--- config.mk ---
export PLATFORM = asap7
export DESIGN_NAME = serial_adder
export DESIGN_NICKNAME = d
export VERILOG_FILES = /design/src/rtl/serial_adder_pkg.sv /design/src/rtl/adder_slice.sv /design/src/rtl/serial_adder.sv
export SDC_FILE = /design/constraint.sdc
export NUM_CORES = 1
export LEC_CHECK = 0
export ABC_AREA = 1
export BUFFER_PORTS_ARGS = -buffer_cell BUFx2_ASAP7_75t_R
export CAP_MARGIN = 20
export CORE_MARGIN = 1.2
export CORE_UTILIZATION = 30
export CORNER = TC
export DETAILED_ROUTE_END_ITERATION = 16
export GPL_ROUTABILITY_DRIVEN = 0
export SLEW_MARGIN = 20
export SYNTH_ARGS = -nofsm -noshare
export SYNTH_HDL_FRONTEND = slang
export SYNTH_SLANG_ARGS = --single-unit
--- constraint.sdc ---
# times in ps, capacitances in fF
create_clock -name clk -period 510 [get_ports clk]
set_clock_uncertainty 15 [all_clocks]
set_input_delay 25.5 -clock clk [delete_from_list [all_inputs] [get_ports clk]]
set_output_delay 25.5 -clock clk [all_outputs]
set_load 5 [all_outputs]
--- src/rtl/serial_adder_pkg.sv ---
// Shared types for the multi-cycle serial adder: FSM state encoding and counter sizing.
package serial_adder_pkg;

  localparam int unsigned StateW = 2;

  typedef enum logic [StateW-1:0] {
    StIdle = 2'd0,
    StRun  = 2'd1,
    StDone = 2'd2
  } state_e;

  // Step counter must be at least one bit even when a single RUN cycle suffices.
  function automatic int unsigned cnt_width(input int unsigned n);
    return (n > 1) ? $clog2(n) : 1;
  endfunction

endpackage

--- src/rtl/adder_slice.sv ---
// Combinational ripple of BITS full-adder cells; exposes the carry into the top bit.
module adder_slice #(
  parameter int unsigned BITS = 1
) (
  input  logic [BITS-1:0] a,
  input  logic [BITS-1:0] b,
  input  logic            cin,
  output logic [BITS-1:0] s,
  output logic            cout,
  output logic            c_msb_in
);

  logic [BITS:0] c;

  always_comb begin
    c    = '0;
    s    = '0;
    c[0] = cin;
    for (int unsigned i = 0; i < BITS; i++) begin
      s[i]   = a[i] ^ b[i] ^ c[i];
      c[i+1] = (a[i] & b[i]) | (a[i] & c[i]) | (b[i] & c[i]);
    end
  end

  assign cout     = c[BITS];
  assign c_msb_in = c[BITS-1];

endmodule

--- src/rtl/serial_adder.sv ---
// Multi-cycle adder/subtractor, BITS_PER_CYCLE bits per clock with a registered carry.
// Define SERIAL_ADDER_OVERFLOW_EN to add the signed-overflow output Ovf.
module serial_adder
  import serial_adder_pkg::*;
#(
  parameter int unsigned WIDTH          = 8,
  parameter int unsigned BITS_PER_CYCLE = 1
) (
  input  logic             clk,
  input  logic             rst,
  input  logic             in_valid,
  output logic             in_ready,
  input  logic [WIDTH-1:0] A,
  input  logic [WIDTH-1:0] B,
  input  logic             C,
  input  logic             Sub,
  output logic             out_valid,
  input  logic             out_ready,
  output logic [WIDTH-1:0] S,
  output logic             Co
`ifdef SERIAL_ADDER_OVERFLOW_EN
  , output logic           Ovf
`endif
);

  localparam int unsigned N    = WIDTH / BITS_PER_CYCLE;
  localparam int unsigned CntW = cnt_width(N);
  localparam logic [WIDTH-1:0] SliceMask = WIDTH'({BITS_PER_CYCLE{1'b1}});

  if (WIDTH < 2) begin : gen_width_err
    $error("serial_adder: WIDTH must be at least 2");
  end
  if ((WIDTH % BITS_PER_CYCLE) != 0) begin : gen_bpc_err
    $error("serial_adder: BITS_PER_CYCLE must divide WIDTH");
  end

  state_e            state_q, state_d;
  logic [WIDTH-1:0]  a_q, a_d;
  logic [WIDTH-1:0]  b_q, b_d;
  logic [WIDTH-1:0]  s_q, s_d;
  logic              carry_q, carry_d;
  logic              co_q, co_d;
  logic [CntW-1:0]   k_q, k_d;

  logic [BITS_PER_CYCLE-1:0] slice_s;
  logic                      slice_cout;
  logic                      c_msb;
  logic [WIDTH-1:0]          slice_mask;
  logic                      last_step;

  // Operands shift right each RUN cycle so the active slice always sits in the low bits.
  adder_slice #(
    .BITS(BITS_PER_CYCLE)
  ) u_slice (
    .a       (a_q[BITS_PER_CYCLE-1:0]),
    .b       (b_q[BITS_PER_CYCLE-1:0]),
    .cin     (carry_q),
    .s       (slice_s),
    .cout    (slice_cout),
    .c_msb_in(c_msb)
  );

  assign slice_mask = SliceMask << (k_q * BITS_PER_CYCLE);
  assign last_step  = (k_q == CntW'(N - 1));

`ifdef SERIAL_ADDER_OVERFLOW_EN
  logic ovf_q, ovf_d;
  assign Ovf = ovf_q;
`else
  logic unused_c_msb;
  assign unused_c_msb = c_msb;
`endif

  always_comb begin
    state_d = state_q;
    a_d     = a_q;
    b_d     = b_q;
    s_d     = s_q;
    carry_d = carry_q;
    co_d    = co_q;
    k_d     = k_q;
`ifdef SERIAL_ADDER_OVERFLOW_EN
    ovf_d   = ovf_q;
`endif
    unique case (state_q)
      StIdle: begin
        if (in_valid) begin
          a_d     = A;
          b_d     = B ^ {WIDTH{Sub}};
          carry_d = Sub | C;
          k_d     = '0;
          state_d = StRun;
        end
      end
      StRun: begin
        a_d     = a_q >> BITS_PER_CYCLE;
        b_d     = b_q >> BITS_PER_CYCLE;
        s_d     = (s_q & ~slice_mask) | ({N{slice_s}} & slice_mask);
        carry_d = slice_cout;
        k_d     = k_q + CntW'(1);
        if (last_step) begin
          co_d    = slice_cout;
`ifdef SERIAL_ADDER_OVERFLOW_EN
          ovf_d   = c_msb ^ slice_cout;
`endif
          k_d     = '0;
          state_d = StDone;
        end
      end
      StDone: begin
        if (out_ready) begin
          state_d = StIdle;
        end
      end
      default: state_d = StIdle;
    endcase
  end

  always_ff @(posedge clk or posedge rst) begin
    if (rst) begin
      state_q <= StIdle;
      a_q     <= '0;
      b_q     <= '0;
      s_q     <= '0;
      carry_q <= 1'b0;
      co_q    <= 1'b0;
      k_q     <= '0;
`ifdef SERIAL_ADDER_OVERFLOW_EN
      ovf_q   <= 1'b0;
`endif
    end else begin
      state_q <= state_d;
      a_q     <= a_d;
      b_q     <= b_d;
      s_q     <= s_d;
      carry_q <= carry_d;
      co_q    <= co_d;
      k_q     <= k_d;
`ifdef SERIAL_ADDER_OVERFLOW_EN
      ovf_q   <= ovf_d;
`endif
    end
  end

  assign in_ready  = (state_q == StIdle);
  assign out_valid = (state_q == StDone);
  assign S         = s_q;
  assign Co        = co_q;

endmodule
### Yosys cells after proc, flatten, opt, wreduce, memory -nomap -nowiden

Index checks and enable logic that the tools add are counted.

* bits in registers: 31
* bits of input ports: 22
* output and inout port bits: 11
* logic and storage cells: 46

* $add $sub $neg: 1
* eq/ne operators: 6
* shift-type cells: 1
* multiplexer cells: 13
* bitwise operators: 13
* reduce and logical (&&, ||, !) cells: 5

Operators with widths (number)
* $pmux 8 s2: 2
* $and 8x8->8: 2
* $mux 8: 2
* $not 8->8: 1
* $or 8x8->8: 1
* $shl 1x3->8 const A: 1
* $xor 8x8->8: 1
* $mux 2: 3
* $mux 3: 2
* $pmux 2 s3: 1
* $pmux 3 s2: 1
* $ne 2x2->1 const B: 2
* $reduce_and 2->1: 2
* $add 3x1->3 const B: 1
* $and 1x1->1: 3
* $eq 3x3->1 const B: 1
* $or 1x1->1: 3
* $reduce_and 3->1: 1
* $eq 2x1->1 const B: 1
* $eq 2x2->1 const B: 1
* $logic_not 2->1: 1
* $ne 2x1->1 const B: 1
* $pmux 1 s2: 1
* $reduce_bool 2->1: 1
* 2 further kinds: 3

### Longest topological paths before layout

Gate-level depths: netlist of run 1.

* depth in word-level cells: 4
* gate-level depth with buffers: 7
* gate-level depth less buffers: 5

### By module

A second synthesis of run 1 with hierarchy kept.

* cell total of the unflattened synthesis: 230
* area total of the unflattened synthesis: 31.085 um2

By module, submodules not included
* serial_adder: instances 1, cells each 226, area an instance 30.662 um2, sequential area each 11.751 um2
* adder_slice: instances 1, cells each 4, area an instance 0.423 um2, sequential area each 0.000 um2

### Worst setup path before layout of run 1

Ideal clock, no wire load.

* path type: reg2reg
* start point: reg a_q[0]
* end point: reg s_q[0], in the netlist S[0]
* library setup time: 21.3 ps
* data arrival time: 226.3 ps
* required time: 473.7 ps
* setup slack: 247.3 ps
* cell stages (with the launch flop): 6
* path buffers: 0
* period minus slack after synthesis: 262.7 ps
* cell sequence: DFFASRHQNx1 -> INVx1 -> FAx1 -> INVx2 -> NOR3x1 -> NOR2x2

* cells in the longest elaborated chain, start to end: 4

RTL lines
* start: declaration: line serial_adder.sv:38 `logic [WIDTH-1:0] a_q, a_d;`
* start signal: assignment: line serial_adder.sv:122 `a_q <= '0;`
* start signal: assignment: line serial_adder.sv:133 `a_q <= a_d;`
* $xor 1x1->1 (2 in a row): line adder_slice.sv:20 `s[i] = a[i] ^ b[i] ^ c[i];`
* $and 8x8->8: line serial_adder.sv:98 `s_d = (s_q & ~slice_mask) | ({N{slice_s}} & slice_mask);`
* $or 8x8->8: line serial_adder.sv:98
* end signal: assignment: line serial_adder.sv:124 `s_q <= '0;`
* end signal: assignment: line serial_adder.sv:135 `s_q <= s_d;`
* end: declaration: line serial_adder.sv:40 `logic [WIDTH-1:0] s_q, s_d;`

No other way between the ends.
A chain may end at the register's enable or synchronous reset.

### Final worst setup path of run 1

* start point: reg state_q[0]
* end point: reg a_q[7]

* cells in the longest elaborated chain, start to end: 3
* elaborated cells between the ends (all ways): 6
* those cells by class: eq/ne (2); mux (1); reduce/logical (3)

RTL lines
* start: declaration: line serial_adder.sv:37 `state_e state_q, state_d;`
* start signal: assignment: line serial_adder.sv:121 `state_q <= StIdle;`
* start signal: assignment: line serial_adder.sv:132 `state_q <= state_d;`
* $eq 2x1->1 or $logic_not 2->1 (tied branches): line serial_adder.sv:85 `unique case (state_q)`
* $reduce_bool 2->1 (no line) or $ne 2x2->1 (tied branches)
* $reduce_and 2->1 (no line)

Several ways; a longest one is shown, not always the timed one.

==> metrics.md, run 1 <==
| Metric | Value |
|---|---|
| Sequential cell area | 11.8 sq um |
| Tot GR Track Use | 4.26% |
| Nets@finish | 323 |
| Area occupied by multi-input gates | 15.0 sq um |
| Hold Path Depth | 4 |
| IR drop worst, VDD | 0.00306 V |
| CTS max path bufs | 2 |
| Pwr dens | 12900 nW/um^2 |
| Setup crit start kind | flop |
| Pleak | 0.0219 uW |
| Final core utilization | 37.6% |
| Worst-path clk slew | 30 ps |
| Min-Delay Endpoint | b_q[7] |
| Cell Rows | 36 |
| Total Wirelength | 503 um |
| CTS tree | done |
| Hold Startpoint | B[7] |
| Unique masters post-synth | 25 |
| Max Slew Vio Count | 0 |
| Worst path max stage delay | 114 ps |
| Die X | 12.5 um |
| Post-DRT Antenna Nets | 0 |
| Total negative slack | 0 ps |
| H-tree depth | 2 |
| Busiest layer in global routing | M2 |
| DR vias | 1887 |
| Period utilization | 66.3% |
| Post-synth top area share | 38.4% |
| Starting Density | 31.4% |
| Syn Inst Count | 225 |
| Chip height | 12.5 um |
| Fillers | 529 |
| Worst R2R Path Depth | 5 |
| Area Growth Syn to Fin | 19.8% |
| Port buffer count | 32 |
| Root buffer cell | BUFx2 |
| First-pass GRT wire length | 847 um |
| Slowest cell on crit path | DFFASRHQNx1 |
| Synth Cell Area | 30.6 sq um |
| Max-cap violation count | 0 |
| Antenna cell count | 0 |
| Hold Crit Class | in2reg |
| Least-Margin Pin Slew | 123 ps |
| Endpoint type of the worst setup path | flop |
| TritonCTS buffer count | 5 |
| Setup bufs post-CTS | 0 |
| Area leader, netlist | DFFASRHQNx1 |
| 1st-pass router iterations | 2 |
| WS Path Type | reg2reg |
| Sequential cell area fraction in the yosys report | 38.4% |
| Num Clock Sinks | 31 |
| Reg-to-reg setup timing slack | 172 ps |
| Design Power | 474 uW |
| RSZ-0062 raised after global routing | false |
| Worst Path Arrival | 361 ps |
| CP Max Fanout | 21 |
| Yosys Warn Count | 1 |
| Grt ovf | 0 |
| Vias per cell | 5.06 |
| Placed cell area | 34.9 sq um |
| Full die area | 156 sq um |
| Vias in the first global route | 1887 |
| # DRC | 0 |
| Core Box Area | 97.6 sq um |
| Top cells by area, synth | DFFASRHQNx1 38%, NAND2x1 12%, OAI21x1 9.1% |
| RR Startpoint | state_q[0] |
| Largest net degree at the start of global routing | 32 |
| #FFs+latches synth | 31 |
| Tmin final | 338 ps |
| Slew margin rel. | 61.5% |
| Routed len/inst | 1.35 um |
| DP Wirelength | 382 um |
| Final setup fails | 0 |
| Status | finished, final reports clean |
| Post-Syn Area per Cell | 0.136 sq um |
| Peak Freq | 2960 MHz |
| Worst-Skew Late Latency | 50 ps |
| Grt M2 use | 9.34% |
| Final hold slack | 2.30 ps |
| RR Endpoint | a_q[7] |
| Crit-path cells | AOI21x1 -> BUFx3 -> NOR2x1 -> AO21x1 -> BUFx2 |
| Final instance area | 36.7 sq um |
| I/O Pins | 33 |
| Hold Vio Cnt, Final | 0 |
| DR iter-0 viols | 32 |
| M3 Use GR | 8.38% |
| Share of cells above drive strength 1 | 25.6% |
| Worst Setup SP | state_q[0] |
| M4 GRT Util | 1.82% |
| Crit path required time | 533 ps |
==> worst max-delay path by stage <==
stage,to,slack [ps]
2_1_floorplan,S[0],247
3_3_place_gp,a_q[4],180
3_5_place_dp,a_q[2],176
4_1_cts,a_q[7],173
5_1_grt,a_q[7],159
6_report,a_q[7],172
==> synth_stat cells, drive strengths merged <==
master	instances
XOR2	8
OAI21	24
NAND2	43
NOR2	26
OR2	1
AO22	1
INV	43
NOR3	8
BUF	12
AOI21	13
FA	1
AO21	4
TIEHI	1
AND3	2
AND2	2
NAND3	5
DFFASRHQN	31
==> per-layer routing <==
layer  up-vias  wire [um]
M1         793          -
M2        1008        202
M3          63        238
M4          23         42
M5           0         19
M6           0          0
M7           -          0
==> registers in the layout (all words and copies together), names as in the netlist <==
signal,cells
S,8
k_q,3
state_q,2
carry_q,1
a_q,8
Co,1
b_q,8
==> power breakdown <==
| part | leakage (uW) | internal, uW | switching (uW) |
|---|---|---|---|
| Sequential | 0.00546 | 122 | 27.0 |
| Clock | 0.000784 | 22.0 | 24.4 |
| Combinational | 0.0156 | 92.7 | 186 |
| Total | 0.0219 | 236 | 238 |
==> placed cells by master (no fill, tap or decap), drive strengths merged, types with 2 or more instances in the layout <==
cell	instances
INV	43
AO21	4
NOR3	8
OAI21	24
NAND2	43
AND2	2
XOR2	8
AND3	2
BUF	58
NOR2	26
TIEHI	31
DFFASRHQN	31
AOI21	13
NAND3	5
==> worst max-delay path, delay by kind of cell, from the launching register on <==
family                 cells  cell delay [ps]
DFF                        1              114
and+or+nand+nor            1               18
buffers and inverters      2               84
AOI/OAI and AO/OA          2               88
==> layout make-up <==
cell class	instances	area share, %
Sequential cell	31	32.0
Clock buffer	8	1.95
Timing Repair Buffer	50	10.1
Multi-Input combinational cell	138	40.9
Inverter	43	5.60
Tie cell	31	3.70
Tap cell	72	5.72
==> cell families after synthesis <==
kind of cell	count (synthesis)	share of synthesized area, %
other cells	1	0.143
fa+ha+maj	1	0.666
flops	31	38.4
simple gates	87	28.5
compound gates	42	15.7
xor+xnor	8	4.19
buf+inv	55	12.5
==> what timing repair did <==
action,CTS,global route
setup endpoints to repair,0,0
hold endpoints to repair,42,0
resized for setup,0,0
hold buffers,15,0
==> through the flow <==
step	cells	setup WS, ps
after floorplan	255	247
after global placement	350	180
after detailed placement	350	176
after CTS	373	173
after global routing	373	159
final	373	172
No activity file was read; power rests on OpenSTA's default activity.
==> run 2, diff against run 1 <==
- clock period: 510 -> 330 ps (I/O delays scaled with it)
==> run 2 against run 1 <==
- global-route usage up 0.12 points
- final area up 3.7%
- sequential cell count did not move
- via count up 6.7%
- utilization grew 1.4 points
==> metrics.md, run 2 (synthesis gave the netlist of run 1 again) <==
| Metric | Value |
|---|---|
| Status | finished, final reports clean |
| Chip height | 12.5 um |
| Tmin final | 295 ps |
| Total negative slack | 0 ps |
| Seq pwr share | 30.2% |
| First-pass GRT wire length | 872 um |
| CTS tree | done |
| DR vias | 2013 |
| Final WS setup | 34.7 ps |
| Worst Path Arrival | 314 ps |
| Total Wirelength | 511 um |
| Vias per cell | 5.16 |
| Switch share | 49.6% |
| M3 Wirelength | 249 um |
| Tot GR Track Use | 4.38% |
| DP Wirelength | 383 um |
| H-tree depth | 2 |
| Worst-path clk slew | 29 ps |
| Vias in the first global route | 2016 |
| Max-cap violation count | 0 |
| Full die area | 156 sq um |
| Hold Vio Cnt, Final | 0 |
| CTS max path bufs | 2 |
| Crit-path cells | INVx1 -> FAx1 -> INVx2 -> NOR3x1 -> NOR2x2 |
| Least-Margin Pin Slew | 116 ps |
| Leading cell types in the layout, fill and taps excluded | 66 x BUFx2, 42 x NAND2x1, 38 x INVx1, 31 x DFFASRHQNx1, 31 x TIEHIx1 |
| M2 wire length | 195 um |
| Core Box Area | 97.6 sq um |
| CP delay by family, top | adder cells |
| IR drop worst, VDD | 0.00600 V |
| # DRC | 0 |
| TritonCTS buffer count | 5 |
| Pleak | 0.0234 uW |
| Period utilization | 89.5% |
| Crit path required time | 349 ps |
| Hold Crit Class | in2reg |
| I/O Pins | 33 |
| Max Slew Vio Count | 0 |
| Slowest cell on crit path | FAx1 |
| Commonest non-fill, non-tap cell in the layout | BUFx2 |
| P_int | 377 uW |
| Switch Pwr | 372 uW |
| DR iter-0 viols | 18 |
| CP Max Fanout | 7 |
| Num Clock Sinks | 31 |
| WP buf/inv | 2 |
| Power share of the combinational group | 59.5% |
| Area Growth Syn to Fin | 24.2% |
| Nets@finish | 340 |
| Area occupied by multi-input gates | 15.0 sq um |
| 1st-pass router iterations | 4 |
| Share of cells above drive strength 1 | 29.6% |
| Endpoint type of the worst setup path | flop |
| Worst-Skew Late Latency | 52 ps |
| Grt ovf | 0 |
| Clk pwr share | 10.2% |
| M4 WL | 45 um |
| Fillers | 507 |
| Cell Rows | 36 |
| Pwr dens | 19700 nW/um^2 |
| Worst path max stage delay | 84 ps |
| Antenna cell count | 0 |
| Setup crit start kind | flop |
| Slew margin rel. | 63.6% |
| Sequential cell area | 11.8 sq um |
| Setup bufs post-CTS | 0 |
| Largest net degree at the start of global routing | 32 |
| RSZ-0062 raised after global routing | false |
| Post-DRT Antenna Nets | 0 |
| Starting Density | 31.4% |
| DP Worst Slack | 37.6 ps |
| Die X | 12.5 um |
| Root buffer cell | BUFx2 |
| Peak Freq | 3390 MHz |
| Port buffer count | 32 |
| Routed len/inst | 1.31 um |
| Final setup fails | 0 |
| Post-CTS Resized | 0 |
| WS Path Type | reg2reg |
run 2: changes by cell type in the layout (fill, tap and decap cells not counted):
cell / previous run / this run
BUFx10: 1 / 0
BUFx3: 3 / 7
BUFx2: 54 / 66
BUFx8: 0 / 2
run 2: routing by layer:
layer / vias up / GRT usage (%) / part of all wire [%]
M2: 1085 / 8.94 / 38
M7: - / 0 / 0
M4: 24 / 1.87 / 8.8
M6: 0 / 0 / 0
M5: 0 / 1.36 / 3.9
M1: 827 / - / -
M3: 77 / 9.16 / 49
run 2: power by group through the flow:
| stage | logic, uW | registers (uW) | clock network, uW |
|---|---|---|---|
| after floorplan | 437 | 210 | 0 |
| after global placement | 440 | 230 | 0 |
| after detailed placement | 444 | 231 | 0 |
| after CTS | 451 | 227 | 78.0 |
| after global routing | 473 | 230 | 81.1 |
| final | 446 | 226 | 76.6 |
run 2: cell type report:
| type | instances | area share (%) |
|---|---|---|
| Clock buffer | 8 | 2.07 |
| Inverter | 43 | 5.40 |
| Multi-Input combinational cell | 138 | 39.5 |
| Sequential cell | 31 | 30.9 |
| Tap cell | 72 | 5.52 |
| Tie cell | 31 | 3.56 |
| Timing Repair Buffer | 67 | 13.1 |
run 2: worst min-delay path: stages:
cell and delay, ps:
BUFx2 15, BUFx2 17, INVx1 8, NAND2x1 9, NAND2x1 13, AOI21x1 9
run 2: repair_timing:
item                                   CTS  global route
endpoints found under the hold margin   50             1
setup endpoints to repair                0             0
hold buffers                            27             1
run 2: final timing paths:
check                           depth (start not counted)  slack [ps]    from  endpoint
worst min-delay path                                    6           3    A[1]    a_q[1]
worst max register to register                          5          35  a_q[0]      S[0]
max in group asynchronous                               5         254     rst        Co
worst min register to register                          3          50    S[7]      S[7]
min in group asynchronous                               5          11     rst    a_q[5]
worst max-delay path                                    5          35  a_q[0]      S[0]
run 2: metrics by stage:
stage | total power (uW) | hold WS, ps | instance area [sq um] | util [%] | std cells
floorplan | 647 | 9.40 | 31.9 | - | 255
global placement | 670 | 27.8 | 35.2 | 36.1 | 354
detailed placement | 675 | 28.0 | 35.2 | 36.1 | 354
CTS | 756 | 0.141 | 38.0 | 38.9 | 389
global route | 784 | 0.304 | 38.1 | 39.0 | 390
finish | 749 | 2.53 | 38.1 | 39.0 | 390
